<file path="config.mk">
export PLATFORM = asap7
export DESIGN_NAME = msg_encryptor
export DESIGN_NICKNAME = d
export VERILOG_FILES = /design/src/rtl/msg_encryptor.sv
export SDC_FILE = /design/constraint.sdc
export NUM_CORES = 1
export LEC_CHECK = 0
export BUFFER_PORTS_ARGS = -buffer_cell BUFx2_ASAP7_75t_R
export CAP_MARGIN = 5
export CELL_PAD_IN_SITES_DETAIL_PLACEMENT = 0
export CELL_PAD_IN_SITES_GLOBAL_PLACEMENT = 2
export CORE_ASPECT_RATIO = 1.5
export CORE_UTILIZATION = 42
export CORNER = TC
export DETAILED_ROUTE_END_ITERATION = 10
export MAX_ROUTING_LAYER = M5
export PLACE_DENSITY = 0.93
export SLEW_MARGIN = 10
export SYNTH_ARGS = -nofsm -noshare
export SYNTH_HDL_FRONTEND = slang
export SYNTH_SLANG_ARGS = --single-unit
</file>
<file path="constraint.sdc">
# times in ps, capacitances in fF
create_clock -name clk -period 818 [get_ports clk]
set_input_delay 163.6 -clock clk [delete_from_list [all_inputs] [get_ports clk]]
set_output_delay 163.6 -clock clk [all_outputs]
set_load 1 [all_outputs]
</file>
<file path="src/rtl/msg_encryptor.sv">
// Frame encryptor: wraps a message in space padding to a fixed 64-byte frame and
// XORs each byte with a 7-bit LFSR keystream, adding an even-parity bit 7.
module msg_encryptor (
    input  logic       clk,
    input  logic       rst_n,
    input  logic       start,
    input  logic [5:0] msg_len,
    input  logic [3:0] pre_length,
    input  logic [6:0] lfsr_ptrn,
    input  logic [6:0] lfsr_init,
    input  logic       in_valid,
    input  logic [7:0] in_data,
    output logic       in_ready,
    output logic       out_valid,
    output logic [7:0] out_data,
    output logic [5:0] out_idx,
    input  logic       out_ready,
    output logic       busy,
    output logic       done
);

    // Handshake: a byte moves on in_* or out_* in any cycle where valid and
    // ready are both high at the rising edge; valid never depends on ready.
    typedef enum logic [2:0] {
        IDLE = 3'd0,
        PRE  = 3'd1,
        MSG  = 3'd2,
        POST = 3'd3,
        DONE = 3'd4
    } state_t;

    localparam logic [6:0] FRAME_LEN = 7'd64;

    state_t     state;
    logic [6:0] idx;       // index of the next byte to be loaded
    logic [3:0] pre;
    logic [6:0] msg_end;
    logic [6:0] lfsr;
    logic [6:0] ptrn;

    logic [3:0] pre_clamp;
    logic [5:0] len_clamp;
    logic       can_load;
    logic       emit_space;
    logic       take_char;
    logic       load;
    logic       last_acc;
    logic [7:0] plain;
    logic [7:0] cipher;
    logic [6:0] lfsr_next;
    logic [6:0] idx_next;

    assign pre_clamp  = (pre_length < 4'd10) ? 4'd10 : pre_length;
    assign len_clamp  = (msg_len > 6'd49) ? 6'd49 : msg_len;

    assign can_load   = !out_valid || out_ready;
    assign in_ready   = (state == MSG) && can_load;
    assign take_char  = in_ready && in_valid;
    assign emit_space = ((state == PRE) || ((state == POST) && (idx != FRAME_LEN))) && can_load;
    assign load       = emit_space || take_char;
    assign last_acc   = out_valid && out_ready && (out_idx == 6'd63);
    assign idx_next   = idx + 7'd1;

    // Plaintext bit 7 is forced to zero, so reducing all 8 cipher bits
    // gives the parity of the 7 ciphertext bits.
    assign plain      = take_char ? (in_data & 8'h7f) : 8'h20;
    assign cipher     = plain ^ {1'b0, lfsr};
    assign lfsr_next  = {lfsr[5:0], ^(lfsr & ptrn)};

    always_ff @(posedge clk or negedge rst_n) begin
        if (!rst_n) begin
            state     <= IDLE;
            idx       <= '0;
            pre       <= '0;
            msg_end   <= '0;
            lfsr      <= '0;
            ptrn      <= '0;
            out_valid <= 1'b0;
            out_data  <= '0;
            out_idx   <= '0;
            busy      <= 1'b0;
            done      <= 1'b0;
        end else begin
            // One keystream step per frame byte, taken as the byte enters the
            // output register; a held byte keeps its key because nothing reloads.
            if (load) begin
                out_valid <= 1'b1;
                out_data  <= {^cipher, cipher[6:0]};
                out_idx   <= idx[5:0];
                idx       <= idx_next;
                lfsr      <= lfsr_next;
            end else if (out_ready) begin
                out_valid <= 1'b0;
            end

            case (state)
                IDLE: begin
                    done <= 1'b0;
                    if (start) begin
                        pre     <= pre_clamp;
                        msg_end <= {3'b000, pre_clamp} + {1'b0, len_clamp};
                        ptrn    <= lfsr_ptrn;
                        lfsr    <= (lfsr_init == 7'h00) ? 7'h01 : lfsr_init;
                        idx     <= '0;
                        busy    <= 1'b1;
                        state   <= PRE;
                    end
                end
                PRE: begin
                    if (load && (idx_next == {3'b000, pre})) begin
                        state <= (msg_end == {3'b000, pre}) ? POST : MSG;
                    end
                end
                MSG: begin
                    if (load && (idx_next == msg_end)) begin
                        state <= POST;
                    end
                end
                POST: begin
                    if (last_acc) begin
                        done  <= 1'b1;
                        state <= DONE;
                    end
                end
                DONE: begin
                    done  <= 1'b0;
                    busy  <= 1'b0;
                    state <= IDLE;
                end
                default: begin
                    state <= IDLE;
                end
            endcase
        end
    end

endmodule

</file>
==> Word-level counts from Yosys, hierarchy flattened <==
Cells that the tools add are included.
{ "word_totals": {"ff_bits": 52, "elab_cells": 76} }
{ "classes": {"add_sub_neg": 2, "n_lt_le_gt_ge": 2, "eq_ne": 13, "n_mux": 22, "bitwise": 2, "reduce_logical": 24} }
{ "ops": {"columns": ["op", "count"], "rows": [
  ["2-to-1 mux 7 bit", 8],
  ["equality test 7 x 4 -> 1 bit", 2],
  ["2-to-1 mux 3 bit", 4],
  ["case mux 3 bit (4 select lines)", 1],
  ["logical AND 1 bit", 8],
  ["parity 8 bit", 1],
  ["adder 4 x 6 -> 7 bit", 1],
  ["adder 7 x 1 -> 7 bit, second input constant", 1],
  ["bitwise AND 7 bit", 1],
  ["equality test 7 bit", 1],
  ["zero test 7 bit", 1],
  ["inequality test 7 bit, second input constant", 1],
  ["parity 7 bit", 1],
  ["XOR 7 bit", 1],
  ["equality test 3 x 2 -> 1 bit, second input constant", 2],
  ["equality test 6 bit, second input constant", 1],
  ["> comparator 6 bit, second input constant", 1],
  ["2-to-1 mux 6 bit", 1],
  ["AND reduction 2 bit", 3],
  ["nonzero test 2 bit", 3],
  ["2-to-1 mux 1 bit", 5],
  ["< comparator 4 bit, second input constant", 1],
  ["2-to-1 mux 4 bit", 1],
  ["inequality test 2 x 1 -> 1 bit, second input constant", 2],
  ["9 further kinds", 13]
]} }

==> Depth between registers and ports, before layout <==
Gate-level depths: netlist of the first run.
{ "logic_depth": {"ltp_word": 8, "ltp_mapped": 7, "mapped_depth_nobuf": 7} }

==> Worst setup path before layout of the first run <==
OpenSTA, ideal clock, no wires.
{ "synth_timing": {"path_kind": "input to register", "start": "in out_ready", "end": "reg state[0]", "setup_ps": 21.5, "t_arrival_ps": 352.3, "t_required_ps": 796.5, "slack_ps": 444.1, "path_stages": 6, "path_cell_list": "NOR2x1 -> OR5x1 -> OA21x2 -> OR4x1 -> NAND2x1 -> AO32x1"} }
{ "synth_between": {"elab_chain_len": 7, "elab_cells_between_ends": 13, "classes_between": "3 x eq/ne; 10 x reduce/logical"} }
{ "synth_rtl": {"columns": ["item", "line", "text"], "rows": [
  ["start, declared", "17", "input logic out_ready,"],
  ["logical OR 1 bit", "56", "assign can_load = !out_valid || out_ready;"],
  ["logical AND 1 bit", "57", "assign in_ready = (state == MSG) && can_load;"],
  ["logical AND 1 bit", "58", "assign take_char = in_ready && in_valid;"],
  ["logical OR 1 bit", "60", "assign load = emit_space || take_char;"],
  ["logical AND 1 bit, on equally long branches", "110, 115", null],
  ["inequality test 2 x 1 -> 1 bit (no line)", null, null],
  ["AND reduction 4 bit (no line) (*)", null, null],
  ["end signal, assigned", "111", "state <= (msg_end == {3'b000, pre}) ? POST : MSG;"],
  ["end, declared", "34", "state_t state;"]
]} }
Mark *: on every way between the ends. The rest lies on a longest branch, timed or not.
A chain may end at the register's enable or synchronous reset.

==> Final worst setup path of the first run <==
{ "layout_timing": {"start": "reg state[1]", "end": "out in_ready"} }
{ "layout_between": {"elab_chain_len": 2} }
{ "layout_rtl": {"columns": ["item", "line", "text"], "rows": [
  ["equality test 3 x 2 -> 1 bit", "57", null],
  ["logical AND 1 bit", "57", null],
  ["end, declared", "13", "output logic in_ready,"]
]} }
Every way passes these cells.

==> results of run 1 <==
[cell type report]
type	count	share of cell area (%)
multi-input combinational	250	46.2
sequential	52	33.3
timing repair buffer	54	6.67
tap	98	4.83
tie	52	3.84
inverter	46	3.40
clock buffer	7	1.55
clock inverter	1	0.172
[kinds of logic after synthesis]
| group | Yosys count | synth area share, % |
|---|---|---|
| other cells | 1 | 0.0866 |
| buf+inv | 63 | 6.75 |
| compound gates | 83 | 17.8 |
| flops | 52 | 39.0 |
| fa+ha+maj | 1 | 0.404 |
| xor+xnor | 43 | 13.6 |
| simple gates | 123 | 22.3 |
[cell usage after synthesis (all sizes together)]
cell type  number  share of area, %
AND2           30               5.2
AND3           12               2.1
AND4            5               1.0
AND5            2              0.46
AO21           37               6.4
AO22            2              0.52
AO221           4               1.2
AO31            2              0.92
AO32            7               1.6
AOI21           6               1.4
AOI211          1              0.35
BUF            17               2.8
DFFASRHQN      52                39
FA              1              0.40
INV            46               4.0
NAND2          21               3.6
NAND3           1              0.32
NOR2           22               3.8
NOR3            1              0.32
OA21           12               2.4
OA211           6               1.4
OA31            1              0.43
OAI21           4              0.92
OAI22           1              0.29
OR2             6               1.0
OR3            11               1.9
OR4             8               1.6
OR5             4              0.92
TIEHI           1             0.087
XNOR2          35                11
XOR2            8               2.5
[routing by layer]
metal	up-vias	share of wire, %
M5	0	4.5
M1	1356	-
M2	1798	35
M6	0	0
M7	-	0
M4	37	4.6
M3	161	56
[worst paths after layout]
kind | slack [ps] | to | depth (start not counted) | start
min | 66 | done | 2 | done
min in group asynchronous | 134 | msg_end[5] | 1 | rst_n
min reg2reg | 66 | done | 2 | done
max in group asynchronous | 623 | out_data[1] | 1 | rst_n
max | 385 | in_ready | 5 | state[1]
max reg2reg | 424 | idx[1] | 7 | state[2]
[stage by stage]
step	cell area (um^2)	instances	power (mW)	worst slack (ps)	hold slack (ps)
CTS	59.2	560	0.509	384	67.1
global placement	58.2	552	0.459	369	67.6
global route	59.2	560	0.528	374	69.0
detailed placement	58.2	552	0.464	365	68.6
finish	59.2	560	0.506	385	66.3
floorplan	52.8	417	0.431	444	65.5
[worst max-delay path, delay by kind of cell (launching register included)]
family / cells / cell delay [ps]
and+or+nand+nor: 2 / 45
buffers and inverters: 3 / 73
DFF: 1 / 92
[report_power, final]
group | switching (mW) | internal, mW
clock network | 0.0245 | 0.0222
registers | 0.0476 | 0.124
logic | 0.119 | 0.169
[registers in the layout, summed over array words and instances, names as in the netlist]
name / cells
pre: 4
msg_end: 7
lfsr: 7
out_valid: 1
out_idx: 6
state: 3
ptrn: 7
idx: 7
out_data: 8
done: 1
busy: 1
==> results.sh, run 1 <==
export IMPL_status="completed"
export IMPL_worstSetupStartpointType="register"
export IMPL_clk_pin_slew_ps=29
export IMPL_tightest_slew_ps=249
export IMPL_die_height_um=15.4
export IMPL_worstSetupPathType="register to output port"
export IMPL_ys_seq_area_share_pct=39.0
export IMPL_numCtsBuffers=5
export IMPL_clock_path_buffers=2
export IMPL_grtUsagem3_pct=15.8
export IMPL_grt_use_m4_pct=1.20
export IMPL_ys_warn_count=1
export IMPL_postCtsHoldBufs=0
export IMPL_portBuffers=53
export IMPL_cts_tree="built"
export IMPL_layout_common_cells="BUFx2, DFFASRHQNx1, TIEHIx1"
export IMPL_routed_wl_um=913
export IMPL_finalCoreUtilization_pct=50.2
export IMPL_h_tree_depth=2
export IMPL_cp_required_ps=654
export IMPL_fin_crit_sh_pct=52.9
export IMPL_syn_inst=366
export IMPL_post_dp_hpwl_um=721
export IMPL_use_m2_pct=13.4
export IMPL_post_cts_resized=0
export IMPL_initialDrtViolationCount=59
export IMPL_vias_per_cell=5.99
export IMPL_slowest_delay_ps=92
export IMPL_routabilityCongestion=0.553
export IMPL_grt_max_degree=53
export IMPL_die_area_um2=169
export IMPL_overflow=0
export IMPL_seqCellArea_um2=19.7
export IMPL_cpMostUsedCell="INVx1"
export IMPL_hold_class="register to register"
export IMPL_core_area_um2=118
export IMPL_fp_dieW_um=11.0
export IMPL_m3_length_um=509
export IMPL_period_minus_slack_ps=433
export IMPL_crit_fanout=10
export IMPL_dr_pass1_iters=4
export IMPL_p_leak_nw=38.7
export IMPL_finalSetupTns_ps=0
export IMPL_postCtsSetupBuffers=0
export IMPL_start_util_pct=42.9
export IMPL_route_vias_total=3352
export IMPL_setup_viol=0
export IMPL_drc_errors=0
export IMPL_cpMaxStageDelayCell="DFFASRHQNx1"
export IMPL_multi_input_area_um2=27.4
export IMPL_grt_pass1_wl_mm=1.54
export IMPL_ys_ff_latch=52
export IMPL_cts_sinks=52
export IMPL_n_fill_cell=683
export IMPL_clock_skew_ps=4.47
export IMPL_cts_root_buffer="BUFx4"
export IMPL_finalMaxSlewViolations=0
export IMPL_relSlewSlack_pct=22.3
export IMPL_postRouteAntennaNets=0
export IMPL_arrival_ps=269
export IMPL_clock_latency_ps=59
export IMPL_track_usage_pct=8.96
export IMPL_ys_types=34
export IMPL_io_pins=55
export IMPL_wl_m2_um=319
export IMPL_grt_pass1_vias=3392
export IMPL_synth_area_per_cell_um2=0.138
export IMPL_rsz0062_at_grt="no"
export IMPL_drive_gt1_share_pct=35.1
export IMPL_m4_length_um=42
export IMPL_cap_violations=0
export IMPL_busiest_layer="M3"
export IMPL_clock_fmax_mhz=2310
export IMPL_diodes=0
export IMPL_finalHoldViolCount=0
export IMPL_path_cells="INVx1 -> AND3x1 -> INVx1 -> NOR2x1 -> BUFx2"
export IMPL_area_delta_synth_final_pct=17.1
export IMPL_rows=49
export IMPL_wl_per_cell_um=1.63
export IMPL_syn_area_um2=50.5
export IMPL_power_density_nw_per_um2=8550
export IMPL_layout_nets=499
export IMPL_endpoint_kind="output port"
export IMPL_ir_drop_uv=2240
export IMPL_layout_commonest_cell="BUFx2"
Power figures use the tool's default switching activity.
==> run 2, diff against run 1 <==
--- a/config.mk
+++ b/config.mk
@@ -10,11 +10,11 @@
 export CELL_PAD_IN_SITES_DETAIL_PLACEMENT = 0
 export CELL_PAD_IN_SITES_GLOBAL_PLACEMENT = 2
 export CORE_ASPECT_RATIO = 1.5
-export CORE_UTILIZATION = 42
+export CORE_UTILIZATION = 39
 export CORNER = TC
 export DETAILED_ROUTE_END_ITERATION = 10
 export MAX_ROUTING_LAYER = M5
-export PLACE_DENSITY = 0.93
+export PLACE_DENSITY = 0.87
 export SLEW_MARGIN = 10
 export SYNTH_ARGS = -nofsm -noshare
 export SYNTH_HDL_FRONTEND = slang
==> constraint.sdc (replaced) <==
# times in ps, capacitances in fF
create_clock -name clk -period 410 [get_ports clk]
set_input_delay 82 -clock clk [delete_from_list [all_inputs] [get_ports clk]]
set_output_delay 82 -clock clk [all_outputs]
set_load 1 [all_outputs]
==> run 2 against run 1 <==
First-iteration DRC count rose by 53%. Clock-buffer cell count fell by 1. Via count rose by 0.45%. Non-clock buffer count rose by 6. Combinational power rose by 110%.
==> results.sh, run 2 (synthesized netlist as in run 1, its figures left out) <==
export IMPL_cp_endpoint="in_ready"
export IMPL_reg2reg_from="idx[0]"
export IMPL_p_sw_uw=382
export IMPL_postCtsSetupBuffers=0
export IMPL_vias_per_cell=5.91
export IMPL_reg2reg_depth=6
export IMPL_largest_register="out_data"
export IMPL_setup_viol=0
export IMPL_status="completed"
export IMPL_cts_tree="built"
export IMPL_worstSetupPathType="register to output port"
export IMPL_die_area_um2=180
export IMPL_rows=51
export IMPL_clock_latency_ps=59
export IMPL_clock_skew_ps=3.72
export IMPL_grt_pass1_vias=3312
export IMPL_postRouteAntennaNets=0
export IMPL_layout_nets=505
export IMPL_period_minus_slack_ps=351
export IMPL_arrival_ps=269
export IMPL_ir_drop_uv=5850
export IMPL_tightest_slew_ps=224
export IMPL_finalHoldViolCount=0
export IMPL_power_frac_comb_pct=59.6
export IMPL_h_tree_depth=2
export IMPL_seq_power_share_pct=32.3
export IMPL_p_clk_share_pct=8.1
export IMPL_clk_pin_slew_ps=29
export IMPL_postCtsHoldBufs=0
export IMPL_route_vias_total=3367
export IMPL_core_area_um2=127
export IMPL_wl_per_cell_um=1.63
export IMPL_rsz0062_at_grt="no"
export IMPL_clock_path_buffers=2
export IMPL_multi_input_area_um2=27.4
export IMPL_overflow=0
export IMPL_ff2ff_setup_slack_ps=62
export IMPL_wl_m2_um=320
export IMPL_drc_errors=0
export IMPL_setup_ws_ps=58.9
export IMPL_grt_max_degree=53
export IMPL_post_dp_hpwl_um=735
export IMPL_clock_fmax_mhz=2850
export IMPL_largest_register_ffs=8
export IMPL_routabilityCongestion=0.558
export IMPL_post_cts_resized=0
export IMPL_power_density_nw_per_um2=16900
export IMPL_finalMaxSlewViolations=0
export IMPL_dr_pass1_iters=4
export IMPL_cp_required_ps=328
export IMPL_cts_root_buffer="BUFx4"
export IMPL_layout_commonest_cell="BUFx2"
export IMPL_finalPower_mw=1.01
export IMPL_area_delta_synth_final_pct=18.1
export IMPL_numCtsBuffers=5
export IMPL_start_util_pct=39.7
export IMPL_finalSetupTns_ps=0
export IMPL_seqCellArea_um2=19.7
export IMPL_p_sw_share_pct=37.9
export IMPL_fp_dieW_um=11.3
export IMPL_place_ws_ps=51.0
export IMPL_crit_fanout=10
export IMPL_initialDrtViolationCount=90
export IMPL_p_leak_nw=39.2
export IMPL_track_usage_pct=8.55
export IMPL_endpoint_kind="output port"
export IMPL_setup_worst_path_start="state[1]"
export IMPL_cts_sinks=52
export IMPL_grt_pass1_wl_mm=1.51
export IMPL_io_pins=55
export IMPL_n_fill_cell=734
export IMPL_relSlewSlack_pct=29.9
export IMPL_portBuffers=53
export IMPL_hold_class="primary input to register"
export IMPL_m4_length_um=49
export IMPL_die_height_um=15.9
export IMPL_cap_violations=0
export IMPL_m3_length_um=512
export IMPL_r2r_end="state[0]"
export IMPL_drive_gt1_share_pct=35.9
export IMPL_routed_wl_um=928
export IMPL_fin_crit_sh_pct=85.6
export IMPL_diodes=0
export IMPL_power_internal_uw=626
export IMPL_worstSetupStartpointType="register"
export IMPL_layout_common_cells="BUFx2, DFFASRHQNx1, TIEHIx1"
-- run 2: layout make-up --
class,instances,area share (%)
multi-input cells,250,45.9
clock inverters,2,0.293
repair buffers,60,7.50
clock buffers,6,1.15
tie cells,52,3.81
well taps,102,4.98
flip-flops and latches,52,33.0
inverters,46,3.37
-- run 2: power groups by stage --
| stage | sequential (mW) | clock, mW | combinational, mW |
|---|---|---|---|
| floorplan | 0.305 | 0 | 0.555 |
| global placement | 0.331 | 0 | 0.599 |
| detailed placement | 0.332 | 0 | 0.605 |
| global route | 0.332 | 0.0879 | 0.632 |
| CTS | 0.327 | 0.0844 | 0.605 |
| finish | 0.326 | 0.0817 | 0.601 |
-- run 2: metrics by stage --
step	util [%]	hold slack, ps	area (um^2)	cells
finish	46.9	38.3	59.7	570
global route	46.9	35.4	59.7	570
CTS	46.9	37.4	59.7	570
detailed placement	46.3	70.4	58.8	562
global placement	46.3	67.9	58.8	562
floorplan	-	60.8	52.8	417
-- run 2: worst min path at each step --
| stage | depth (start not counted) | startpoint | slack (ps) | to |
|---|---|---|---|---|
| 2_1_floorplan | 0 | rst_n | 61 | busy |
| 3_3_place_gp | 2 | done | 68 | done |
| 3_5_place_dp | 2 | done | 70 | done |
| 4_1_cts | 2 | lfsr_ptrn[2] | 37 | ptrn[2] |
| 5_1_grt | 2 | lfsr_ptrn[3] | 35 | ptrn[3] |
| 6_report | 2 | lfsr_ptrn[3] | 38 | ptrn[3] |
-- run 2: critical path, cell delays in order, from the launching register on --
cell	delay, ps
DFFASRHQNx1	92
INVx1	37
AND3x1	31
INVx1	14
NOR2x1	14
BUFx2	21
-- run 2: metal layers --
layer | vias up | share of wire (%) | global-route usage, %
M6 | 0 | 0 | -
M1 | 1368 | - | -
M3 | 116 | 55 | 15.5
M5 | 0 | 4.8 | 2.37
M7 | - | 0 | -
M4 | 34 | 5.3 | 1.23
M2 | 1849 | 34 | 12.4
==> run 3, diff against run 2 <==
--- a/config.mk
+++ b/config.mk
@@ -14,7 +14,7 @@
 export CORNER = TC
 export DETAILED_ROUTE_END_ITERATION = 10
 export MAX_ROUTING_LAYER = M5
-export PLACE_DENSITY = 0.87
+export PLACE_DENSITY_LB_ADDON = 0.1
 export SLEW_MARGIN = 10
 export SYNTH_ARGS = -nofsm -noshare
 export SYNTH_HDL_FRONTEND = slang
==> run 3 against run 2 <==
Clock skew grew 0.58 ps. Register-to-register slack is essentially flat. Final cell count is the same. Largest power group unchanged. Combinational power grew 2%. Critical path depth is the same. Routed wire length grew 5.1%. First-iteration DRC count shrank 42%. Critical path type unchanged. Die area is the same. Utilization grew 0.069 points.
==> results.sh, run 3 (synthesized netlist as in run 1, its figures left out) <==
export IMPL_power_density_nw_per_um2=17000
export IMPL_die_height_um=15.9
export IMPL_layout_commonest_cell="BUFx2"
export IMPL_p_clk_share_pct=8.1
export IMPL_fp_dieW_um=11.3
export IMPL_m4_length_um=44
export IMPL_cts_sinks=52
export IMPL_p_sw_share_pct=37.9
export IMPL_post_cts_resized=0
export IMPL_seq_power_share_pct=32.0
export IMPL_wl_per_cell_um=1.71
export IMPL_arrival_ps=271
export IMPL_finalHoldViolCount=0
export IMPL_cp_required_ps=328
export IMPL_hold_class="primary input to register"
export IMPL_slowest_delay_ps=92
export IMPL_wl_m2_um=374
export IMPL_grt_pass1_wl_mm=1.60
export IMPL_cts_tree="built"
export IMPL_finalSetupTns_ps=0
export IMPL_largest_register_ffs=8
export IMPL_largest_register="out_data"
export IMPL_h_tree_depth=2
export IMPL_start_util_pct=39.7
export IMPL_crit_fanout=10
export IMPL_clock_skew_ps=4.30
export IMPL_route_vias_total=3426
export IMPL_cpMostUsedCell="INVx1"
export IMPL_track_usage_pct=9.21
export IMPL_grt_max_degree=53
export IMPL_rows=51
export IMPL_tightest_slew_ps=232
export IMPL_drive_gt1_share_pct=35.9
export IMPL_routabilityCongestion=0.566
export IMPL_dr_pass1_iters=3
export IMPL_setup_ws_ps=56.8
export IMPL_path_cells="INVx1 -> AND3x1 -> INVx1 -> NOR2x1 -> BUFx2"
export IMPL_initialDrtViolationCount=52
export IMPL_area_delta_synth_final_pct=18.3
export IMPL_die_area_um2=180
export IMPL_ir_drop_uv=5480
export IMPL_worstSetupPathType="register to output port"
export IMPL_routed_wl_um=975
export IMPL_postCtsHoldBufs=0
export IMPL_power_frac_comb_pct=60.0
export IMPL_cts_root_buffer="BUFx4"
export IMPL_status="completed"
export IMPL_overflow=0
export IMPL_postCtsSetupBuffers=0
export IMPL_m3_length_um=517
export IMPL_cap_violations=0
export IMPL_vias_per_cell=6.01
export IMPL_worstSetupStartpointType="register"
export IMPL_finalMaxSlewViolations=0
export IMPL_path_buf_inv=3
export IMPL_drc_errors=0
export IMPL_numCtsBuffers=5
export IMPL_power_internal_uw=632
export IMPL_relSlewSlack_pct=27.5
export IMPL_grt_pass1_vias=3434
export IMPL_postRouteAntennaNets=0
export IMPL_portBuffers=53
export IMPL_clk_pin_slew_ps=30
export IMPL_placed_area_um2=59.0
export IMPL_period_minus_slack_ps=353
export IMPL_setup_viol=0
export IMPL_layout_nets=506
export IMPL_io_pins=55
export IMPL_core_area_um2=127
export IMPL_rsz0062_at_grt="no"
export IMPL_design_area_um2=59.8
export IMPL_ff2ff_setup_slack_ps=63
export IMPL_p_leak_nw=39.4
export IMPL_diodes=0
export IMPL_fin_crit_sh_pct=86.1
export IMPL_place_ws_ps=66.3
export IMPL_clock_path_buffers=2
export IMPL_p_sw_uw=386
export IMPL_clock_fmax_mhz=2830
export IMPL_endpoint_kind="output port"
export IMPL_path_delay_family="flip-flops"
export IMPL_cpMaxStageDelayCell="DFFASRHQNx1"
export IMPL_layout_common_cells="BUFx2, DFFASRHQNx1, TIEHIx1"
export IMPL_clock_latency_ps=60
export IMPL_post_dp_hpwl_um=753
-- run 3: cell types whose count changed in the layout (fill, tap and decap cells not counted), sizes merged --
cell  delta
BUF      +1
INV      -1
-- run 3: cell type report --
| class | count | area [um^2] |
|---|---|---|
| Clock buffer | 6 | 0.714 |
| Sequential cell | 52 | 19.7 |
| Timing Repair Buffer | 61 | 4.62 |
| Clock inverter | 1 | 0.0875 |
| Fill cell | 730 | 67.4 |
| Multi-Input combinational cell | 250 | 27.4 |
| Tie cell | 52 | 2.27 |
| Inverter | 46 | 2.01 |
| Tap cell | 102 | 2.97 |
-- run 3: worst reg2reg max path: cells and delay by family (launching register included) --
family,cells,stage delay (ps)
AO/OA/AOI/OAI,2,59
flip-flops,1,97
AND/OR/NAND/NOR,4,173
-- run 3: power groups by stage --
| stage | sequential [mW] | combinational, mW | clock (mW) |
|---|---|---|---|
| 2_1_floorplan | 0.305 | 0.555 | 0 |
| 3_3_place_gp | 0.331 | 0.608 | 0 |
| 3_5_place_dp | 0.332 | 0.615 | 0 |
| 4_1_cts | 0.327 | 0.616 | 0.0841 |
| 5_1_grt | 0.332 | 0.645 | 0.0892 |
| 6_report | 0.325 | 0.611 | 0.0824 |
-- run 3: path summary, 6_finish.rpt --
kind | end | depth (start not counted) | startpoint
min in group asynchronous | msg_end[4] | 1 | rst_n
worst max-delay path | in_ready | 5 | state[1]
worst min register to register | done | 2 | done
max in group asynchronous | out_data[1] | 1 | rst_n
worst min-delay path | ptrn[3] | 2 | lfsr_ptrn[3]
worst max register to register | state[0] | 6 | idx[3]
-- run 3: metal layers --
metal	part of all wire [%]	up-vias	global-route usage, %
M1	-	1369	-
M2	38	1903	14.6
M3	53	120	15.9
M4	4.5	34	1.55
M5	3.9	0	2.07
M6	0	0	-
M7	0	-	-
-- run 3: per-stage QoR --
stage | std cells | total power, mW | util, % | hold WS [ps]
after floorplan | 417 | 0.860 | - | 60.8
after global placement | 563 | 0.939 | 46.4 | 67.9
after detailed placement | 563 | 0.947 | 46.4 | 68.6
after CTS | 570 | 1.03 | 47.0 | 36.9
after global routing | 570 | 1.07 | 47.0 | 35.6
final | 570 | 1.02 | 47.0 | 39.6
